This design was run with modified .lib files in place of the original ASAP7 PDK's. Gate delays, capacitances and power were changed (see the excerpt below), so these are not the results of the original ASAP7. The PDK's .lef, .gds and wire RC files are unchanged.

`config.mk`:
```
export PLATFORM = asap7
export DESIGN_NAME = prio_mixer
export DESIGN_NICKNAME = d
export VERILOG_FILES = /design/src/rtl/prio_mixer.sv
export SDC_FILE = /design/constraint.sdc
export NUM_CORES = 1
export LEC_CHECK = 0
export BC_NLDM_LIB_FILES = /design/modified/asap7sc7p5t_AO_RVT_FF_nldm_211120.lib /design/modified/asap7sc7p5t_INVBUF_RVT_FF_nldm_220122.lib /design/modified/asap7sc7p5t_OA_RVT_FF_nldm_211120.lib /design/modified/asap7sc7p5t_SIMPLE_RVT_FF_nldm_211120.lib /design/modified/asap7sc7p5t_SEQ_RVT_FF_nldm_220123.lib
export BUFFER_PORTS_ARGS = -buffer_cell BUFx2_ASAP7_75t_R
export CAP_MARGIN = 20
export CORE_ASPECT_RATIO = 2
export CORE_MARGIN = 2
export CORE_UTILIZATION = 56
export CORNER = BC
export CTS_CLUSTER_SIZE = 16
export DETAILED_ROUTE_END_ITERATION = 6
export PLACE_DENSITY = 0.88
export REMOVE_ABC_BUFFERS = 1
export SETUP_SLACK_MARGIN = 20.0
export SLEW_MARGIN = 20
export SYNTH_ARGS = -nofsm -noshare
export SYNTH_HDL_FRONTEND = slang
export SYNTH_SLANG_ARGS = --single-unit
export TNS_END_PERCENT = 5
```
`constraint.sdc`:
```
# times in ps, capacitances in fF
create_clock -name CLK -period 210 [get_ports CLK]
set_input_delay 42 -clock CLK [delete_from_list [all_inputs] [get_ports CLK]]
set_output_delay 42 -clock CLK [all_outputs]
set_load 0.5 [all_outputs]
```
`src/rtl/prio_mixer.sv`:
```
// prio_mixer: priority-table driven layer mixer with byte-serial table download
module prio_mixer #(
    parameter int COLOR_W = 11
) (
    input  logic               CLK,
    input  logic               RST,
    input  logic               PXL_CE,
    input  logic               DL_WR,
    input  logic [7:0]         DL_ADDR,
    input  logic [3:0]         DL_DATA,
    input  logic [2:0]         OBP,
    input  logic [COLOR_W-1:0] FIX_COL,
    input  logic [COLOR_W-1:0] OBJ_COL,
    input  logic [COLOR_W-1:0] VB_COL,
    input  logic [COLOR_W-1:0] VA_COL,
    output logic [COLOR_W-1:0] PIX_COL,
    output logic [2:0]         PIX_LAYER,
    output logic               PIX_VALID,
    output logic               TBL_READY,
    output logic               DL_ERR
);
    typedef enum logic [1:0] {EMPTY, LOADING, READY} state_t;
    state_t state;
    logic [7:0] count;
    logic [3:0] mem [256];
    logic we;
    logic [COLOR_W-1:0] cin [4];
    logic [COLOR_W-1:0] c1 [4];
    logic [COLOR_W-1:0] c2 [4];
    logic [3:0] nin, n1, n2;
    logic [7:0] a1;
    logic [3:0] q;
    logic v1, v2;
    logic [2:0] fb, sel;
    logic unused;

    assign unused = q[3];
    assign we = DL_WR && !RST && (state == READY || DL_ADDR == count);

    // layer index 0..3 = FIX, OBJ, VB, VA; n flags mark transparent pens
    always_comb begin
        cin[0] = FIX_COL;
        cin[1] = OBJ_COL;
        cin[2] = VB_COL;
        cin[3] = VA_COL;
        for (int i = 0; i < 4; i++) nin[i] = cin[i][3:0] == 4'd0;
    end

    // fixed-priority fallback, otherwise the stored code decides
    always_comb begin
        fb = !n2[0] ? 3'd0 : !n2[1] ? 3'd1 : !n2[2] ? 3'd2 : !n2[3] ? 3'd3 : 3'd4;
        sel = TBL_READY ? q[2:0] : fb;
    end

    // table storage has no reset; writes land even while the pixel path stalls
    always_ff @(posedge CLK) begin
        if (we) mem[DL_ADDR] <= DL_DATA;
    end

    // download state machine: in-order fill, then free single-entry patches
    always_ff @(posedge CLK) begin
        if (RST) begin
            state <= EMPTY;
            count <= '0;
            TBL_READY <= 1'b0;
            DL_ERR <= 1'b0;
        end else if (DL_WR && state != READY) begin
            if (DL_ADDR == count) begin
                count <= count + 8'd1;
                if (state == EMPTY) DL_ERR <= 1'b0;
                state <= (count == 8'hFF) ? READY : LOADING;
                TBL_READY <= count == 8'hFF;
            end else begin
                state <= EMPTY;
                count <= '0;
                DL_ERR <= 1'b1;
            end
        end
    end

    // three-tick pixel pipeline: address, table read, select
    always_ff @(posedge CLK) begin
        if (RST) begin
            v1 <= 1'b0;
            v2 <= 1'b0;
            PIX_VALID <= 1'b0;
            PIX_COL <= '0;
            PIX_LAYER <= 3'd4;
        end else if (PXL_CE) begin
            c1 <= cin;
            n1 <= nin;
            a1 <= {1'b0, OBP[0], OBP[1], OBP[2], nin[0], nin[1], nin[2], nin[3]};
            v1 <= 1'b1;
            q <= mem[a1];
            c2 <= c1;
            n2 <= n1;
            v2 <= v1;
            PIX_COL <= sel[2] ? '0 : c2[sel[1:0]];
            PIX_LAYER <= sel[2] ? 3'd4 : sel;
            PIX_VALID <= v2;
        end
    end
endmodule

```
`asap7_excerpts/config.mk`:
```
# From asap7/config.mk (excerpt)
# The design's config.mk overrides what is set with ?=.
export DONT_USE_CELLS          = *x1p*_ASAP7* *xp*_ASAP7*
export DONT_USE_CELLS          += SDF* ICG*
export PLACE_DENSITY ?= 0.60
export MIN_ROUTING_LAYER       ?= M2
export MIN_CLK_ROUTING_LAYER   ?= M4
export MAX_ROUTING_LAYER       ?= M7
```
`asap7_excerpts/tech.lef`:
```
# From asap7/lef/asap7_tech_1x_201209.lef (excerpt)
LAYER M1
  TYPE ROUTING ;
  DIRECTION VERTICAL ;
  PITCH 0.036 ;
  WIDTH 0.018 ;
END M1
LAYER M2
  TYPE ROUTING ;
  DIRECTION HORIZONTAL ;
  WIDTH 0.018 ;
  PITCH 0.045 0.036 ;
END M2
LAYER M3
  TYPE ROUTING ;
  DIRECTION VERTICAL ;
  PITCH 0.036 ;
  WIDTH 0.018 ;
END M3
LAYER M4
  TYPE ROUTING ;
  DIRECTION HORIZONTAL ;
  PITCH 0.048 ;
  WIDTH 0.024 ;
END M4
LAYER M5
  TYPE ROUTING ;
  DIRECTION VERTICAL ;
  PITCH 0.048 ;
  WIDTH 0.024 ;
END M5
LAYER M6
  TYPE ROUTING ;
  DIRECTION HORIZONTAL ;
  PITCH 0.064 ;
  WIDTH 0.032 ;
END M6
LAYER M7
  TYPE ROUTING ;
  DIRECTION VERTICAL ;
  PITCH 0.064 ;
  WIDTH 0.032 ;
  TYPE ROUTING ;
  DIRECTION VERTICAL ;
END M7
# From asap7/lef/asap7sc7p5t_28_R_1x_220121a.lef (excerpt)
SITE asap7sc7p5t
  CLASS CORE ;
  SIZE 0.054 BY 0.270 ;
END asap7sc7p5t
```
`asap7_excerpts/setRC.tcl`:
```
# From asap7/setRC.tcl (excerpt)
# kohm/um and fF/um, for estimates until the routed wires are extracted.
set_layer_rc -layer M2 -resistance 4.62311E-02 -capacitance 1.84542E-01
set_layer_rc -layer M3 -resistance 3.63251E-02 -capacitance 1.53955E-01
set_layer_rc -layer M4 -resistance 2.03083E-02 -capacitance 1.89434E-01
set_layer_rc -layer M5 -resistance 1.93005E-02 -capacitance 1.71593E-01
set_layer_rc -layer M6 -resistance 1.18619E-02 -capacitance 1.76146E-01
set_layer_rc -layer M7 -resistance 1.25311E-02 -capacitance 1.47030E-01
set_wire_rc -signal -resistance 3.23151E-02 -capacitance 1.73323E-01
set_wire_rc -clock -resistance 5.13971E-02 -capacitance 1.44549E-01
```
`asap7_excerpts/modified/cells.lib`:
```
/* modified .lib (not the original values) */
/* Excerpt of the modified library that the flow read. Cells: for some kinds of gate, the type with
   the most instances after synthesis of run 1. Some cells of the worst setup path after layout of
   run 1 are included. Delay tables are given for some arcs of that path, cut to the rows and
   columns near its slews and loads. Of an arc's conditions, only those that set its delay on the
   path are kept. Further tables are examples, with their first few index points only. Units and
   nominal conditions, the same in each file, are given once. Other cells, attributes and tables are
   omitted. */
/* /design/modified/asap7sc7p5t_AO_RVT_FF_nldm_211120.lib (modified) */
library (asap7sc7p5t_AO_RVT_FF_nldm_211120) {
  delay_model : table_lookup;
  capacitive_load_unit (1,ff);
  leakage_power_unit : "1pW";
  time_unit : "1ps";
  voltage_unit : "1V";
  nom_voltage : 0.77;
  lu_table_template (delay_template_7x7_x1) {
    variable_1 : input_net_transition;
    variable_2 : total_output_net_capacitance;
  }
  power_lut_template (power_template_7x7_x1) {
    variable_1 : input_transition_time;
    variable_2 : total_output_net_capacitance;
  }
  cell (AO21x1_ASAP7_75t_R) {
    area : 0.08748;
    leakage_power () {
      value : 71.3531;
    }
    pin (Y) {
      direction : output;
      function : "(A1 * A2) + (B)";
      timing () {
        related_pin : "A1";
        timing_sense : positive_unate;
        timing_type : combinational;
        cell_rise (delay_template_7x7_x1) {
          index_1 ("5, 10, 20");
          index_2 ("0.72, 1.44, 2.88");
          values ( \
            "14.0283, 16.6162, 21.2515", \
            "15.0271, 17.6193, 22.2485", \
            "16.6809, 19.3205, 23.9989" \
          );
        }
      }
      internal_power () {
        related_pin : "B";
        when : "(!A1 * !A2)";
        rise_power (power_template_7x7_x1) {
          index_1 ("5, 10, 20");
          index_2 ("0.72, 1.44");
          values ( \
            "0.154458, 0.161725", \
            "0.147042, 0.153021", \
            "0.142699, 0.148119" \
          );
        }
      }
    }
    pin (A1) {
      direction : input;
      capacitance : 0.527007;
      rise_capacitance : 0.527007;
      fall_capacitance : 0.519857;
    }
    pin (A2) {
      direction : input;
      capacitance : 0.539047;
      rise_capacitance : 0.539047;
      fall_capacitance : 0.538901;
    }
    pin (B) {
      direction : input;
      capacitance : 0.539294;
      rise_capacitance : 0.532795;
      fall_capacitance : 0.539294;
    }
  }
}
/* /design/modified/asap7sc7p5t_INVBUF_RVT_FF_nldm_220122.lib (modified) */
library (asap7sc7p5t_INVBUF_RVT_FF_nldm_211120) {
  lu_table_template (delay_template_7x7_x1) {
    variable_1 : input_net_transition;
    variable_2 : total_output_net_capacitance;
  }
  cell (BUFx12f_ASAP7_75t_R) {
    area : 0.26244;
    pin (Y) {
      direction : output;
      function : "A";
      timing () {
        related_pin : "A";
        timing_sense : positive_unate;
        timing_type : combinational;
        cell_fall (delay_template_7x7_x1) {
          index_1 ("10, 20, 40, 80");
          index_2 ("5.76, 11.52, 23.04, 46.08");
          values ( \
            "15.6559, 17.6314, 20.9499, 26.8035", \
            "19.0571, 21.0478, 24.386, 30.2555", \
            "23.9835, 26.0762, 29.5249, 35.4967", \
            "30.9244, 33.1375, 36.7787, 42.9302" \
          );
        }
      }
    }
    pin (A) {
      direction : input;
      capacitance : 2.31556;
      rise_capacitance : 2.31556;
      fall_capacitance : 2.31125;
    }
  }
  cell (BUFx2_ASAP7_75t_R) {
    area : 0.0729;
    leakage_power () {
      value : 78.2807;
    }
    pin (Y) {
      direction : output;
      function : "A";
    }
    pin (A) {
      direction : input;
      capacitance : 0.513567;
      rise_capacitance : 0.513567;
      fall_capacitance : 0.513268;
    }
  }
  cell (BUFx6f_ASAP7_75t_R) {
    area : 0.1458;
    pin (Y) {
      direction : output;
      function : "A";
      timing () {
        related_pin : "A";
        timing_sense : positive_unate;
        timing_type : combinational;
        cell_fall (delay_template_7x7_x1) {
          index_1 ("20, 40");
          index_2 ("11.52, 23.04, 46.08");
          values ( \
            "23.4983, 28.9782, 39.4515", \
            "28.7314, 34.3294, 44.8393" \
          );
        }
      }
    }
    pin (A) {
      direction : input;
      capacitance : 1.18651;
      rise_capacitance : 1.18651;
      fall_capacitance : 1.18336;
    }
  }
  cell (INVx1_ASAP7_75t_R) {
    area : 0.04374;
    leakage_power () {
      value : 40.4441;
    }
    pin (Y) {
      direction : output;
      function : "!A";
      timing () {
        related_pin : "A";
        timing_sense : negative_unate;
        timing_type : combinational;
        cell_rise (delay_template_7x7_x1) {
          index_1 ("5, 10");
          index_2 ("0.72, 1.44");
          values ( \
            "4.73622, 6.5371", \
            "6.08402, 8.07062" \
          );
        }
      }
    }
    pin (A) {
      direction : input;
      capacitance : 0.546973;
      rise_capacitance : 0.546942;
      fall_capacitance : 0.546973;
    }
  }
}
/* /design/modified/asap7sc7p5t_OA_RVT_FF_nldm_211120.lib (modified) */
library (asap7sc7p5t_OA_RVT_FF_nldm_211120) {
  lu_table_template (delay_template_7x7_x1) {
    variable_1 : input_net_transition;
    variable_2 : total_output_net_capacitance;
  }
  cell (OA211x2_ASAP7_75t_R) {
    area : 0.11664;
    leakage_power () {
      value : 98.883;
    }
    pin (Y) {
      direction : output;
      function : "(A1 * B * C) + (A2 * B * C)";
      timing () {
        related_pin : "A2";
        timing_sense : positive_unate;
        timing_type : combinational;
        cell_fall (delay_template_7x7_x1) {
          index_1 ("5, 10, 20, 40");
          index_2 ("1.44, 2.88, 5.76");
          values ( \
            "24.7107, 27.8156, 32.8613", \
            "26.1488, 29.2414, 34.2938", \
            "29.5445, 32.6374, 37.6344", \
            "35.8028, 38.8704, 43.8934" \
          );
        }
      }
    }
    pin (A1) {
      direction : input;
      capacitance : 0.476226;
      rise_capacitance : 0.472242;
      fall_capacitance : 0.476226;
    }
    pin (A2) {
      direction : input;
      capacitance : 0.501969;
      rise_capacitance : 0.501659;
      fall_capacitance : 0.501969;
    }
    pin (B) {
      direction : input;
      capacitance : 0.384575;
      rise_capacitance : 0.384575;
      fall_capacitance : 0.378656;
    }
    pin (C) {
      direction : input;
      capacitance : 0.39359;
      rise_capacitance : 0.39359;
      fall_capacitance : 0.386445;
    }
  }
  cell (OA33x2_ASAP7_75t_R) {
    area : 0.1458;
    pin (Y) {
      direction : output;
      function : "(A1 * B1) + (A1 * B2) + (A1 * B3) + (A2 * B1) + (A2 * B2) + (A2 * B3) + (A3 * B1) + (A3 * B2) + (A3 * B3)";
      timing () {
        related_pin : "B2";
        timing_sense : positive_unate;
        timing_type : combinational;
        when : "(A1 * !A2 * !A3 * !B1 * !B3)";
        cell_fall (delay_template_7x7_x1) {
          index_1 ("10, 20, 40");
          index_2 ("1.44, 2.88");
          values ( \
            "29.6669, 33.3331", \
            "32.0814, 35.7416", \
            "36.7806, 40.4647" \
          );
        }
      }
    }
    pin (A1) {
      direction : input;
      capacitance : 0.509107;
      rise_capacitance : 0.508309;
      fall_capacitance : 0.509107;
    }
    pin (A2) {
      direction : input;
      capacitance : 0.483478;
      rise_capacitance : 0.482365;
      fall_capacitance : 0.483478;
    }
    pin (A3) {
      direction : input;
      capacitance : 0.539917;
      rise_capacitance : 0.539917;
      fall_capacitance : 0.533596;
    }
    pin (B1) {
      direction : input;
      capacitance : 0.539297;
      rise_capacitance : 0.532641;
      fall_capacitance : 0.539297;
    }
    pin (B2) {
      direction : input;
      capacitance : 0.522203;
      rise_capacitance : 0.515493;
      fall_capacitance : 0.522203;
    }
    pin (B3) {
      direction : input;
      capacitance : 0.571018;
      rise_capacitance : 0.571018;
      fall_capacitance : 0.570743;
    }
  }
}
/* /design/modified/asap7sc7p5t_SIMPLE_RVT_FF_nldm_211120.lib (modified) */
library (asap7sc7p5t_SIMPLE_RVT_FF_nldm_250407) {
  lu_table_template (delay_template_7x7) {
    variable_1 : input_net_transition;
    variable_2 : total_output_net_capacitance;
  }
  power_lut_template (power_template_7x7) {
    variable_1 : input_transition_time;
    variable_2 : total_output_net_capacitance;
  }
  cell (AND2x2_ASAP7_75t_R) {
    area : 0.08748;
    cell_leakage_power : 87.7339;
    leakage_power () {
      value : 87.7339;
    }
    pin (Y) {
      direction : output;
      function : "(A * B)";
      timing () {
        related_pin : "A";
        timing_sense : positive_unate;
        timing_type : combinational;
        cell_rise (delay_template_7x7) {
          index_1 ("5, 10");
          index_2 ("1.44, 2.88, 5.76");
          values ( \
            "10.5551, 12.3624, 15.4801", \
            "11.2596, 13.0652, 16.1788" \
          );
        }
      }
    }
    pin (A) {
      direction : input;
      capacitance : 0.492008;
      rise_capacitance : 0.492008;
      fall_capacitance : 0.482185;
    }
    pin (B) {
      direction : input;
      capacitance : 0.502;
      rise_capacitance : 0.501241;
      fall_capacitance : 0.502;
    }
  }
  cell (NAND2x1_ASAP7_75t_R) {
    area : 0.08748;
    cell_leakage_power : 121.218;
    leakage_power () {
      value : 121.218;
    }
    pin (Y) {
      direction : output;
      function : "(!A) + (!B)";
      timing () {
        related_pin : "A";
        timing_sense : negative_unate;
        timing_type : combinational;
        cell_rise (delay_template_7x7) {
          index_1 ("5, 10, 20");
          index_2 ("0.72, 1.44, 2.88");
          values ( \
            "4.80806, 6.04946, 8.46257", \
            "5.82427, 7.07308, 9.50262", \
            "7.62247, 9.10836, 11.6337" \
          );
        }
      }
    }
    pin (A) {
      direction : input;
      capacitance : 0.938713;
      rise_capacitance : 0.938713;
      fall_capacitance : 0.90942;
    }
    pin (B) {
      direction : input;
      capacitance : 0.940078;
      rise_capacitance : 0.938678;
      fall_capacitance : 0.940078;
    }
  }
  cell (NOR2x1_ASAP7_75t_R) {
    area : 0.08748;
    cell_leakage_power : 49.084;
    leakage_power () {
      value : 49.084;
    }
    pin (Y) {
      direction : output;
      function : "(!A * !B)";
      timing () {
        related_pin : "A";
        timing_sense : negative_unate;
        timing_type : combinational;
        cell_rise (delay_template_7x7) {
          index_1 ("5, 10, 20");
          index_2 ("0.72, 1.44");
          values ( \
            "4.87375, 6.23068", \
            "5.74918, 7.14942", \
            "6.87701, 8.54648" \
          );
        }
      }
      internal_power () {
        related_pin : "B";
        rise_power (power_template_7x7) {
          index_1 ("5, 10, 20");
          index_2 ("0.72, 1.44, 2.88");
          values ( \
            "0.868338, 0.888405, 0.904545", \
            "0.846026, 0.862668, 0.8846", \
            "0.842084, 0.850528, 0.864514" \
          );
        }
      }
    }
    pin (A) {
      direction : input;
      capacitance : 0.882446;
      rise_capacitance : 0.852728;
      fall_capacitance : 0.882446;
    }
    pin (B) {
      direction : input;
      capacitance : 0.894394;
      rise_capacitance : 0.894394;
      fall_capacitance : 0.892806;
    }
  }
  cell (OR2x2_ASAP7_75t_R) {
    area : 0.08748;
    cell_leakage_power : 154.859;
    leakage_power () {
      value : 154.859;
    }
    pin (Y) {
      direction : output;
      function : "(A) + (B)";
    }
    pin (A) {
      direction : input;
      capacitance : 0.459295;
      rise_capacitance : 0.449209;
      fall_capacitance : 0.459295;
    }
    pin (B) {
      direction : input;
      capacitance : 0.457634;
      rise_capacitance : 0.457634;
      fall_capacitance : 0.457177;
    }
  }
  cell (OR4x1_ASAP7_75t_R) {
    area : 0.10206;
    pin (Y) {
      direction : output;
      function : "(A) + (B) + (C) + (D)";
      timing () {
        related_pin : "D";
        timing_sense : positive_unate;
        timing_type : combinational;
        cell_fall (delay_template_7x7) {
          index_1 ("5, 10, 20, 40");
          index_2 ("1.44, 2.88");
          values ( \
            "20.4157, 23.8047", \
            "20.9866, 24.372", \
            "22.0767, 25.462", \
            "23.8319, 27.266" \
          );
        }
      }
    }
    pin (A) {
      direction : input;
      capacitance : 0.525544;
      rise_capacitance : 0.525544;
      fall_capacitance : 0.524304;
    }
    pin (B) {
      direction : input;
      capacitance : 0.490916;
      rise_capacitance : 0.481715;
      fall_capacitance : 0.490916;
    }
    pin (C) {
      direction : input;
      capacitance : 0.489867;
      rise_capacitance : 0.479733;
      fall_capacitance : 0.489867;
    }
    pin (D) {
      direction : input;
      capacitance : 0.504354;
      rise_capacitance : 0.493336;
      fall_capacitance : 0.504354;
    }
  }
  cell (XOR2x2_ASAP7_75t_R) {
    area : 0.16038;
    cell_leakage_power : 268.124;
    leakage_power () {
      value : 268.124;
    }
    pin (Y) {
      direction : output;
      function : "(A * !B) + (!A * B)";
      timing () {
        related_pin : "A";
        timing_sense : non_unate;
        timing_type : combinational;
        cell_rise (delay_template_7x7) {
          index_1 ("5, 10");
          index_2 ("1.44, 2.88");
          values ( \
            "21.8279, 24.2709", \
            "23.2145, 25.6613" \
          );
        }
      }
    }
    pin (A) {
      direction : input;
      capacitance : 1.17507;
      rise_capacitance : 1.08409;
      fall_capacitance : 1.17507;
    }
    pin (B) {
      direction : input;
      capacitance : 1.27645;
      rise_capacitance : 1.27645;
      fall_capacitance : 1.26874;
    }
  }
}
/* /design/modified/asap7sc7p5t_SEQ_RVT_FF_nldm_220123.lib (modified) */
library (asap7sc7p5t_SEQ_RVT_FF_nldm_220123) {
  lu_table_template (delay_template_7x7) {
    variable_1 : input_net_transition;
    variable_2 : total_output_net_capacitance;
  }
  power_lut_template (passive_power_template_7x1) {
    variable_1 : input_transition_time;
  }
  cell (DFFHQNx1_ASAP7_75t_R) {
    area : 0.2916;
    leakage_power () {
      value : 131.107;
    }
    pin (QN) {
      direction : output;
      function : "IQN";
    }
    pin (CLK) {
      direction : input;
      capacitance : 0.579431;
      rise_capacitance : 0.574368;
      fall_capacitance : 0.579431;
      internal_power () {
        when : "(!D * !QN)";
        fall_power (passive_power_template_7x1) {
          index_1 ("5, 10, 20");
          values ( \
            "1.27739, 1.26708, 1.2579" \
          );
        }
      }
    }
    pin (D) {
      direction : input;
      capacitance : 0.689698;
      rise_capacitance : 0.689698;
      fall_capacitance : 0.687374;
    }
    ff (IQN,IQNN) {
      clocked_on : "CLK";
      next_state : "!D";
    }
  }
  cell (DFFHQNx3_ASAP7_75t_R) {
    area : 0.32076;
    pin (QN) {
      direction : output;
      function : "IQN";
      timing () {
        related_pin : "CLK";
        timing_sense : non_unate;
        timing_type : rising_edge;
        cell_fall (delay_template_7x7) {
          index_1 ("5, 10, 20");
          index_2 ("5.76, 11.52");
          values ( \
            "44.7123, 51.5584", \
            "45.9843, 52.8318", \
            "48.2384, 55.087" \
          );
        }
      }
    }
    pin (CLK) {
      direction : input;
      capacitance : 0.579613;
      rise_capacitance : 0.574993;
      fall_capacitance : 0.579613;
    }
    pin (D) {
      direction : input;
      capacitance : 0.690022;
      rise_capacitance : 0.690022;
      fall_capacitance : 0.687663;
    }
    ff (IQN,IQNN) {
      clocked_on : "CLK";
      next_state : "!D";
    }
  }
}
```
Results with the modified .lib:
After elaboration in Yosys (flattened, before gate mapping)
Memory sizes are Yosys's and may differ from the RTL's. A register that Yosys moved wholly into a read port is not among the register bits.
Index checks and enable logic that the tools add are counted.

word-level totals
  flip-flop bits (word level) = 132
  RAM bits = 1024
  input port bits = 63
  output and inout bits = 17
  memories kept = 1

cells by class
  $add $sub $neg = 1
  order comparisons = 1
  equal/unequal tests = 5
  muxes and demuxes = 17
  bitwise operators = 2
  reduce and logical (&&, ||, !) cells = 13

memory list
  memory  words  bits a word  rd ports  clocked after memory_dff  write ports  line  source
  mem     256    4            1         1                         1            25    logic [3:0] mem [256];

operators by type and width
  kind                                            count
  two-way mux 11 bit                              3
  binary-select mux 11 bit (select 2 bit)         1
  two-way mux 3 bit                               6
  logical NOT 4 bit                               4
  adder 8 x 1 -> 8 bit (second input constant)    1
  == test 8 bit                                   1
  == test 8 bit (second input constant)           1
  two-way mux 8 bit                               1
  AND reduction 2 bit                             3
  two-way mux 1 bit                               4
  two-way mux 2 bit                               2
  >= comparator 3 bit (second input constant)     1
  logical AND 1 bit                               3
  inverter 2 -> 3 bit                             1
  == test 2 bit (second input constant)           1
  logical NOT 2 bit                               1
  != test 2 x 1 -> 1 bit (second input constant)  1
  != test 2 bit (second input constant)           1
  logical NOT 1 bit                               1
  logical OR 1 bit                                1
  inverter 1 bit                                  1

Logic depth before layout (Yosys ltp)
Gate-level depths: netlist of run 1.

  word-level depth = 10
  gate-level depth with buffers = 10
  depth with buffers taken out = 7

Worst setup path before layout of run 1
Ideal clock, no wire load.

  kind = input to register
  start = in DL_ADDR[4]
  end = mem mem[52][1]
  setup time = 7.5 ps
  arrival time = 222.5 ps
  slack = -20.1 ps
  stages on the path = 9
  cells stage by stage = BUFx2 -> XOR2x2 -> AND4x1 -> AO21x1 -> AND5x1 -> BUFx2 -> AND2x2 -> NOR2x1 -> AO21x1

between the ends
  longest elaborated chain between the ends = 5

ends and longest elaborated chain
  element                                  line  source
  from (decl)                              9     input logic [7:0] DL_ADDR,
  == test 8 bit                            38    assign we = DL_WR && !RST && (state == READY || DL_ADDR == count);
  logical OR 1 bit                         38
  logical AND 1 bit                        38
  two-way mux 1 bit                        57    if (we) mem[DL_ADDR] <= DL_DATA;
  two-way mux 1 bit (implied by the code)  57
  to (decl)                                25

Several ways; a longest one is shown, not always the timed one.

Cells and area after synthesis of run 1, for the excerpt's cell types
cells by type
  cell                           count  area of all instances (um2)
  DFFHQNx1                       515    150.174
  AO21x1                         482    42.165
  NOR2x1                         482    42.165
  AND2x2                         168    14.697
  BUFx2                          151    11.008
  NAND2x1                        148    12.947
  OA211x2                        147    17.146
  INVx1                          128    5.599
  OR2x2                          59     5.161
  OR4x1                          43     4.389
  XOR2x2                         10     1.604
  OA33x2                         5      0.729
  BUFx6f                         2      0.292
  types not in the excerpt (22)  307    35.313
  all cells                      2647   343.388

Slew, load and delay along the final worst setup path of run 1
With extracted wires. A load is pins plus wire; the timer also models wire resistance, so a delay can differ from the table's value at that load.

launch
  kind = register to register
  launch clock arrival = 77.6 ps

arc by arc
  cell      timing arc  edge in and out  wire delay to the input (ps)  input slew (ps)  fanout  load (fF)  cell delay (ps)  arrival at the output (ps)
  DFFHQNx3  CLK to QN   rise to fall     0.0                           12.7             5       8.01       48.9             126.5
  BUFx12f   A to Y      fall to fall     1.1                           27.4             16      19.87      21.5             149.1
  BUFx6f    A to Y      fall to fall     11.6                          39.7             21      15.72      29.0             189.7
  OA211x2   A2 to Y     fall to fall     3.6                           24.6             1       0.65       29.3             222.6
  OR4x1     D to Y      fall to fall     0.0                           10.1             1       1.57       21.2             243.8
  OA211x2   A2 to Y     fall to fall     0.3                           10.6             1       1.52       26.4             270.6
  OA33x2    B2 to Y     fall to fall     0.3                           12.8             1       0.67       28.4             299.2
  OA211x2   A2 to Y     fall to fall     0.1                           10.9             1       0.73       24.9             324.2

at the end point
  arrival time = 324.3 ps
  required time = 284.3 ps
  slack = -40.0 ps

Results with the modified .lib:
==> qor.csv, run 1 <==
stage;metric;value;unit
outcome;status;complete, but fails checks;
outcome;violated checks;setup timing;
synthesis;sequential share of the synthesized area;0.437;
power_and_ir_drop;VDD IR-drop max;9250;uV
drt;DR iter-0 viols;620;
drt;wire length on M2;2400;um
synthesis;Simple-Gate Fraction of Synth Area;0.262;
drt;Detail Route M3 WL;4800;um
synthesis;Yosys warning total;1;
power_and_ir_drop;Power Density;28400;nW/um^2
critical_path;CP Capture Type;flip-flop;
drt;M4 WL;841;um
hold_path;HP Class;in2reg;
drt;post-route ant nets;0;
global_routing;total gr overflow;0;
finish;layout net count;2931;
floorplanning;die area;839;sq um
critical_path;Worst Setup Start Kind;flip-flop;
drt;vias per cell;7.94;
synthesis;Adder-Cell Fraction of Synth Area;0;
clock_tree;clk sinks;515;
finish;ratio of cells with drive above 1 in the final layout;0.322;
critical_path;WS Path Type;reg2reg;
global_routing;GR Util M2;0.215;
global_routing;first-pass GRT wire length;12800;um
global_routing;M4 usage;0.0186;
synthesis;average cell area after synthesis;0.130;sq um
clock_tree;root buffer cell;BUFx8;
critical_path;Top delay family on crit path;compound AO/OA/AOI/OAI gates;
sta;total setup violations reported at the end of the flow;3;
critical_path;CP Data Required Time;284;ps
drt;# DRC;0;
sta;Max-slew headroom;0.653;
floorplanning;Die Y;39.0;um
drt;WL/cell;2.76;um
synthesis;post-synthesis cell type count;35;
synthesis;compound-cell area share of the yosys netlist;0.242;
floorplanning;CORE AREA;608;sq um
critical_path;Critical Path AT;324;ps
placement;post-detail-place hpwl;6100;um
floorplanning;num ports;80;
critical_path;CP max stage delay;49;ps
sta;Slew Limit Fails;0;
finish;antenna fix cells;0;
critical_path;CP max-delay cell;DFFHQNx3;
synthesis;Yosys reg bits;515;
finish;fin util;0.645;
synthesis;Cell Area, Synth;343;sq um
global_routing;GR peak layer;M3;
global_routing;GR Layer Usage M3;0.283;
clock_tree;Clk pin slew, worst setup/hold paths;15;ps
drt;Detailed Route WL;8640;um
placement;RePlAce Congestion;0.616;
global_routing;number of global-route vias before repair;23518;
clock_tree;H-tree depth;2;
power_and_ir_drop;Tot Pwr;11.1;mW
critical_path;Worst path most repeated cell;OA211x2;
synthesis;main combinational cell family by area after synthesis;simple AND/OR/NAND/NOR gates;
run;max-cap violations;0;
clock_tree;TritonCTS Buffers;38;
sta;Tcrit/Tclk final;1.19;
drt;Pre-antenna DRT Iters;4;
clock_tree;CTS tree;built;
clock_tree;worst-case clock buffer depth;3;
critical_path;worst-path fanout max;21;
floorplanning;chip width;21.5;um
sta;crit path time final;250;ps
sta;Worst Max-Slew Pin Slew;111;ps
sta;skew final;7.65;ps
sta;Final Hold Vio Count;0;
sta;RSZ-0062 raised after global routing;true;
synthesis;Syn Inst Count;2647;
critical_path;Critical Path, Cell by Cell;BUFx12f, BUFx6f, OA211x2, OR4x1, OA211x2, OA33x2, OA211x2;
drt;number of vias in the routed layout;24899;
floorplanning;initial core utilization;0.565;
finish;P&R area growth vs syn;14.1;%
placement;port buffer count;78;
global_routing;largest net degree at the start of global routing;49;
clock_tree;Clock Latency Late Sink;80;ps
power_and_ir_drop;Lkg Pwr;267;nW
critical_path;worst path bufs/invs;2;
global_routing;GRT Overall Usage;0.119;
sta;setup ws final;-40.0;ps
floorplanning;FP Rows;129;
synthesis;post-synthesis xor/xnor area fraction;0.00467;
sta;Highest Clock Rate;4000;MHz
-- cell usage after synthesis (all sizes together) --
library cell	number	area [sq um]
AND2	168	14.7
AND3	69	6.04
AND4	12	1.22
AND5	2	0.233
AO21	482	42.2
AO22	1	0.131
AO221	7	1.02
AO31	2	0.467
AO32	1	0.117
AO33	1	0.146
AOI21	47	5.48
AOI211	41	7.17
AOI22	1	0.146
BUF	171	12.9
DFFHQN	515	150
INV	131	5.77
NAND2	148	12.9
NOR2	482	42.2
OA21	36	3.67
OA211	147	17.1
OA22	1	0.146
OA222	10	1.75
OA31	1	0.219
OA33	5	0.729
OAI21	20	2.33
OAI22	1	0.146
OR2	59	5.16
OR3	27	2.36
OR4	43	4.39
OR5	6	0.700
XOR2	10	1.60
-- path summary, 6_finish.rpt --
| kind | endpoint | cells after the start | from | slack [ps] |
|---|---|---|---|---|
| setup / recovery | q[1]$_DFFE_PP_ | 7 | a1[0]$_DFFE_PP_ | -40 |
| hold / removal | c1[41]$_DFFE_PP_ | 4 | FIX_COL[8] | 7 |
| setup reg to reg | q[1]$_DFFE_PP_ | 7 | a1[0]$_DFFE_PP_ | -40 |
| hold reg to reg | c2[38]$_DFFE_PP_ | 1 | c2[38]$_DFFE_PP_ | 30 |
-- final cells by class --
type / instances / area, sq um
Clock inverter: 1 / 0.408
Tap cell: 258 / 7.52
Sequential cell: 515 / 150
Fill cell: 2567 / 216
Inverter: 131 / 5.82
Multi-Input combinational cell: 1830 / 183
Clock buffer: 48 / 12.9
Timing Repair Buffer: 352 / 32.4
-- kinds of logic after synthesis --
family | after synthesis
and+or+nand+nor | 1016
AOI/OAI and AO/OA | 804
DFF | 515
buffers and inverters | 302
xor gates and xnor gates | 10
-- tightest hold or removal path, delay by kind of cell --
| kind | cells | cell delay (ps) |
|---|---|---|
| buf+inv | 3 | 39 |
| compound gates | 1 | 17 |
-- per-stage QoR --
stage	cells	setup WS, ps	hold slack (ps)	setup TNS, ps	instance area, sq um
2_1_floorplan	2476	-630	29.6	-14908	330
3_3_place_gp	2967	-39.4	30.4	-3298	360
3_5_place_dp	2967	-39.9	30.9	-4010	360
4_1_cts	3130	-30.3	1.46	-88.3	388
5_1_grt	3135	-39.4	2.53	-125	392
6_report	3135	-40.0	7.37	-114	392
-- sequential cells by signal, indices dropped and copies added (netlist names) --
signal     cells
PIX_VALID      1
PIX_LAYER      3
PIX_COL       11
mem          384
state          2
n1             3
a1             4
TBL_READY      1
c2            44
count          8
n2             4
DL_ERR         1
q              3
c1            44
v2             1
v1             1
-- where the power goes --
group / switching, mW / leakage, nW / internal [mW]
sequential: 0.0965 / 59.5 / 6.78
combinational: 0.452 / 195 / 0.589
clock: 1.41 / 11.8 / 1.81
-- layer usage --
| metal | share of wire | vias up |
|---|---|---|
| M7 | 0 | - |
| M6 | 0 | 0 |
| M5 | 0.070 | 0 |
| M4 | 0.097 | 291 |
| M3 | 0.56 | 1808 |
| M2 | 0.28 | 13419 |
| M1 | - | 9381 |
-- cells in the final DEF, fill, tap and decap left out, types with 3 or more instances in the layout --
cell type    n
DFFHQNx1   514
AO21x1     481
NOR2x1     412
BUFx2      188
NAND2x1    148
OA211x2    147
INVx1      127
BUFx3      115
AND2x2     110
NOR2x2      70
AND3x1      68
OR2x2       59
AND2x4      58
AOI21x1     47
BUFx6f      45
AOI211x1    41
OR4x1       41
OA21x2      36
BUFx16f     36
OR3x1       27
OAI21x1     20
AND4x1      10
XOR2x2      10
OA222x2     10
BUFx12f      9
AO221x1      7
OA33x2       5
OR5x1        5
BUFx8        5
INVx2        3
-- what timing repair did --
item,4_1_cts,5_1_grt
cloned,3,1
hold buffers,105,0
endpoints found under the setup margin,379,367
pin swaps,68,90
resized for setup,120,54
hold endpoints to repair,70,0
setup buffers,6,4
(Power assumes the default switching activity.)
==> run 2: changes to the inputs <==
--- a/config.mk
+++ b/config.mk
@@ -8,7 +8,7 @@
 export BC_NLDM_LIB_FILES = /design/modified/asap7sc7p5t_AO_RVT_FF_nldm_211120.lib /design/modified/asap7sc7p5t_INVBUF_RVT_FF_nldm_220122.lib /design/modified/asap7sc7p5t_OA_RVT_FF_nldm_211120.lib /design/modified/asap7sc7p5t_SIMPLE_RVT_FF_nldm_211120.lib /design/modified/asap7sc7p5t_SEQ_RVT_FF_nldm_220123.lib
 export BUFFER_PORTS_ARGS = -buffer_cell BUFx2_ASAP7_75t_R
 export CAP_MARGIN = 20
-export CORE_ASPECT_RATIO = 2
+export CORE_ASPECT_RATIO = 1.4
 export CORE_MARGIN = 2
 export CORE_UTILIZATION = 56
 export CORNER = BC
@@ -16,7 +16,6 @@
 export DETAILED_ROUTE_END_ITERATION = 6
 export PLACE_DENSITY = 0.88
 export REMOVE_ABC_BUFFERS = 1
-export SETUP_SLACK_MARGIN = 20.0
 export SLEW_MARGIN = 20
 export SYNTH_ARGS = -nofsm -noshare
 export SYNTH_HDL_FRONTEND = slang
Results with the modified .lib:
==> qor.csv, run 2 (synthesis results as in run 1) <==
stage;metric;value;unit
outcome;status;complete, but fails checks;
outcome;violated checks;setup timing;
finish;most common cell after layout, fill and taps aside;DFFHQNx1;
floorplanning;FP Rows;107;
clock_tree;CTS tree;built;
critical_path;WS Path Type;reg2reg;
drt;Detailed Route WL;8050;um
power_and_ir_drop;clock power share;0.287;
global_routing;total gr overflow;0;
drt;WL/cell;2.62;um
power_and_ir_drop;Power Density;29200;nW/um^2
power_and_ir_drop;Int Pwr;9.11;mW
floorplanning;num ports;80;
power_and_ir_drop;share of total power in combinational logic;0.093;
run;max-cap violations;0;
sta;Final Hold Vio Count;0;
finish;most frequent cells in the layout;DFFHQNx1, AO21x1, NOR2x1;
floorplanning;initial core utilization;0.570;
placement;Place WS;-40.1;ps
sta;setup TNS;-132;ps
clock_tree;worst-case clock buffer depth;3;
hold_path;WHS Endpoint;state[0]$_SDFFE_PP0P_;
critical_path;Critical Path, Cell by Cell;BUFx12f, BUFx12f, OR2x2, OA211x2, AOI211x1, OA211x2, OA33x2, OA211x2;
sta;setup ws final;-48.5;ps
placement;post-detail-place hpwl;5480;um
floorplanning;chip width;24.9;um
clock_tree;root buffer cell;BUFx8;
drt;vias per cell;7.97;
hold_path;hold depth;4;
finish;ratio of cells with drive above 1 in the final layout;0.290;
sta;crit path time final;258;ps
critical_path;CP Data Required Time;282;ps
hold_path;HP Class;in2reg;
global_routing;first-pass GRT wire length;12200;um
drt;number of vias in the routed layout;24520;
clock_tree;Clk pin slew, worst setup/hold paths;13;ps
floorplanning;Die Y;33.3;um
global_routing;number of global-route vias before repair;22736;
global_routing;largest net degree at the start of global routing;53;
critical_path;Reg2Reg Depth;8;
sta;Tcrit/Tclk final;1.23;
critical_path;Worst path most repeated cell;OA211x2;
critical_path;R2R Path End;q[0]$_DFFE_PP_;
critical_path;worst-path fanout max;30;
sta;Highest Clock Rate;3870;MHz
sta;RSZ-0062 raised after global routing;true;
drt;DR iter-0 viols;476;
power_and_ir_drop;VDD IR-drop max;15800;uV
critical_path;Critical Path AT;331;ps
finish;P&R area growth vs syn;10.8;%
critical_path;Reg2Reg Launch Point;a1[0]$_DFFE_PP_;
floorplanning;CORE AREA;602;sq um
power_and_ir_drop;NetSw;1.98;mW
clock_tree;clk sinks;515;
drt;# DRC;0;
placement;RePlAce Congestion;0.626;
finish;layout net count;2915;
sta;skew final;8.32;ps
floorplanning;die area;830;sq um
finish;antenna fix cells;0;
power_and_ir_drop;sw frac;0.178;
sta;total setup violations reported at the end of the flow;3;
critical_path;CP max-delay cell;DFFHQNx3;
placement;port buffer count;78;
sta;Worst Max-Slew Pin Slew;93.4;ps
finish;biggest regs;mem (384), c1 (44), c2 (44);
critical_path;CP Capture Type;flip-flop;
hold_path;Hold Crit Start;DL_WR;
drt;post-route ant nets;0;
sta;Max-slew headroom;0.708;
sta;Slew Limit Fails;0;
critical_path;CP max stage delay;55;ps
drt;Pre-antenna DRT Iters;4;
finish;max FFs per register;384;
power_and_ir_drop;Lkg Pwr;257;nW
power_and_ir_drop;sequential share of power;0.620;
clock_tree;Clock Latency Late Sink;82;ps
clock_tree;TritonCTS Buffers;38;
critical_path;register-to-register setup slack;-48;ps
critical_path;Worst Setup Start Kind;flip-flop;
global_routing;GRT Overall Usage;0.113;
finish;Most flops, register;mem;
clock_tree;H-tree depth;2;
[run 2: final cells by class]
type                            instances  area, sq um
Clock buffer                           45         12.2
Clock inverter                          4        0.700
Fill cell                            2552          222
Inverter                              131         5.83
Multi-Input combinational cell       1830          175
Sequential cell                       515          150
Tap cell                              214         6.24
Timing Repair Buffer                  335         30.5
Timing Repair inverter                  1       0.0875
[run 2: power by group through the flow]
stage / sequential [mW] / combinational, mW / clock (mW)
floorplan: 7.11 / 0.690 / 0
detailed placement: 7.09 / 0.953 / 0
finish: 6.88 / 1.03 / 3.18
CTS: 6.88 / 1.01 / 3.17
global placement: 7.09 / 0.942 / 0
global route: 6.88 / 1.06 / 3.28
[run 2: how the worst max path moves through the flow]
| stage | start | to |
|---|---|---|
| 4_1_cts | a1[0]$_DFFE_PP_ | q[0]$_DFFE_PP_ |
| 2_1_floorplan | a1[0]$_DFFE_PP_ | q[0]$_DFFE_PP_ |
| 3_5_place_dp | a1[0]$_DFFE_PP_ | q[1]$_DFFE_PP_ |
| 5_1_grt | a1[0]$_DFFE_PP_ | q[0]$_DFFE_PP_ |
| 6_report | a1[0]$_DFFE_PP_ | q[0]$_DFFE_PP_ |
| 3_3_place_gp | a1[0]$_DFFE_PP_ | q[1]$_DFFE_PP_ |
[run 2: stage by stage]
step,utilization,instances,hold slack [ps],cell area (sq um),power (mW)
4_1_cts,0.631,3073,0.984,380,11.1
6_report,0.632,3075,5.53,380,11.1
5_1_grt,0.632,3075,0.329,380,11.2
3_3_place_gp,0.594,2913,30.4,358,8.03
3_5_place_dp,0.594,2913,30.8,358,8.05
2_1_floorplan,-,2476,29.6,330,7.80
[run 2: repair_timing]
action / in CTS / in global routing
cloned: 3 / 1
pin swaps: 1 / 2
hold buffers: 105 / 0
endpoints found under the setup margin: 3 / 10
gates resized for setup: 16 / 7
endpoints found under the hold margin: 58 / 0
setup buffers: 3 / 1
[run 2: critical path: cells and delay by family (launching register included)]
kind	cells	cell delay, ps
buf+inv	2	46
compound gates	5	116
flops	1	55
simple gates	1	16
[run 2: metal layers]
layer	routed length (um)	GRT usage
M2	2450	0.231
M3	4400	0.263
M4	981	0.0231
M5	220	0.0226
M6	0	0
M7	2	0
==> run 3: changes to the inputs <==
--- a/config.mk
+++ b/config.mk
@@ -16,6 +16,7 @@
 export DETAILED_ROUTE_END_ITERATION = 6
 export PLACE_DENSITY = 0.88
 export REMOVE_ABC_BUFFERS = 1
+export SKIP_CTS_REPAIR_TIMING = 1
 export SLEW_MARGIN = 20
 export SYNTH_ARGS = -nofsm -noshare
 export SYNTH_HDL_FRONTEND = slang
Results with the modified .lib:
==> qor.csv, run 3 (synthesis results as in run 1) <==
stage;metric;value;unit
global_routing;largest net degree at the start of global routing;53;
sta;RSZ-0062 raised after global routing;true;
finish;most common cell after layout, fill and taps aside;DFFHQNx1;
power_and_ir_drop;VDD IR-drop max;15800;uV
drt;DR iter-0 viols;521;
finish;layout net count;2923;
hold_path;hold depth;3;
hold_path;HP Class;in2reg;
critical_path;Critical Path AT;329;ps
sta;total setup violations reported at the end of the flow;3;
floorplanning;FP Rows;107;
run;max-cap violations;0;
floorplanning;num ports;80;
floorplanning;Die Y;33.3;um
placement;Place WS;-40.1;ps
sta;setup ws final;-41.7;ps
clock_tree;Clock Latency Late Sink;81;ps
sta;setup TNS;-123;ps
floorplanning;chip width;24.9;um
critical_path;CP Data Required Time;287;ps
finish;most frequent cells in the layout;DFFHQNx1, AO21x1, NOR2x1;
finish;Most flops, register;mem;
sta;Worst Max-Slew Pin Slew;106;ps
critical_path;CP Capture Type;flip-flop;
global_routing;number of global-route vias before repair;21942;
global_routing;total gr overflow;0;
drt;WL/cell;2.60;um
clock_tree;TritonCTS Buffers;38;
drt;# DRC;0;
outcome;status;complete, but fails checks;
critical_path;Reg2Reg Depth;8;
drt;Pre-antenna DRT Iters;4;
drt;M4 WL;911;um
outcome;violated checks;setup timing;
finish;max FFs per register;384;
finish;P&R area growth vs syn;10.9;%
drt;Detailed Route WL;8020;um
drt;vias per cell;7.94;
critical_path;worst-path fanout max;19;
critical_path;WS Path Type;reg2reg;
drt;number of vias in the routed layout;24479;
clock_tree;clk sinks;515;
sta;Tcrit/Tclk final;1.20;
hold_path;Hold Crit Start;RST;
drt;wire length on M2;2490;um
power_and_ir_drop;Power Density;29100;nW/um^2
critical_path;register-to-register setup slack;-42;ps
power_and_ir_drop;Lkg Pwr;257;nW
critical_path;Worst Setup Start Kind;flip-flop;
clock_tree;CTS tree;built;
drt;Detail Route M3 WL;4380;um
finish;antenna fix cells;0;
sta;Max-slew headroom;0.668;
clock_tree;root buffer cell;BUFx8;
critical_path;crit path launch;a1[0]$_DFFE_PP_;
clock_tree;H-tree depth;2;
finish;ratio of cells with drive above 1 in the final layout;0.292;
drt;post-route ant nets;0;
clock_tree;worst-case clock buffer depth;3;
floorplanning;CORE AREA;602;sq um
placement;RePlAce Congestion;0.626;
clock_tree;Clk pin slew, worst setup/hold paths;13;ps
critical_path;Reg2Reg Launch Point;a1[0]$_DFFE_PP_;
floorplanning;die area;830;sq um
sta;skew final;7.64;ps
placement;port buffer count;78;
sta;Highest Clock Rate;3970;MHz
power_and_ir_drop;Tot Pwr;11.1;mW
sta;Final Hold Vio Count;0;
global_routing;GRT Overall Usage;0.108;
finish;fin util;0.632;
placement;post-detail-place hpwl;5480;um
finish;biggest regs;mem (384), c1 (44), c2 (44);
floorplanning;initial core utilization;0.570;
sta;crit path time final;252;ps
global_routing;first-pass GRT wire length;11600;um
sta;Slew Limit Fails;0;
sta;final hold slack;5.37;ps
[run 3: changes by cell type in the layout (fill, tap and decap cells not counted), sizes merged]
cell,delta
INV,-1
BUF,+9
[run 3: routing by layer]
| layer | part of all wire | global-route usage | up-vias |
|---|---|---|---|
| M1 | - | - | 9365 |
| M2 | 0.31 | 0.226 | 13217 |
| M3 | 0.55 | 0.247 | 1717 |
| M4 | 0.11 | 0.0199 | 176 |
| M5 | 0.030 | 0.0231 | 4 |
| M6 | 0 | 0 | 0 |
| M7 | 0 | 0 | - |
[run 3: final timing paths]
check	to
worst max-delay path	q[0]$_DFFE_PP_
worst min-delay path	PIX_COL[4]$_SDFFE_PP0P_
worst max register to register	q[0]$_DFFE_PP_
worst min register to register	c2[11]$_DFFE_PP_
[run 3: worst max-delay path: stages, from the launching register on]
cell and delay [ps]:
DFFHQNx3 48, INVx3 18, BUFx6f 26, AO21x1 21, AOI211x1 17, OR3x1 18, OA211x2 32, OA33x2 33
OA211x2 25
[run 3: power by group]
group | switching, mW | internal [mW] | total (mW)
Sequential | 0.0956 | 6.78 | 6.88
Clock | 1.44 | 1.74 | 3.18
Combinational | 0.444 | 0.593 | 1.04
[run 3: through the flow]
stage               instances  instance area, sq um
CTS                      2962                   371
finish                   3083                   381
global route             3083                   381
floorplan                2476                   330
global placement         2913                   358
detailed placement       2913                   358
[run 3: layout make-up]
type | instances | area [sq um]
Timing Repair Buffer | 344 | 30.9
Inverter | 131 | 5.79
Clock inverter | 4 | 0.700
Multi-Input combinational cell | 1830 | 175
Sequential cell | 515 | 150
Fill cell | 2562 | 221
Clock buffer | 45 | 12.2
Tap cell | 214 | 6.24
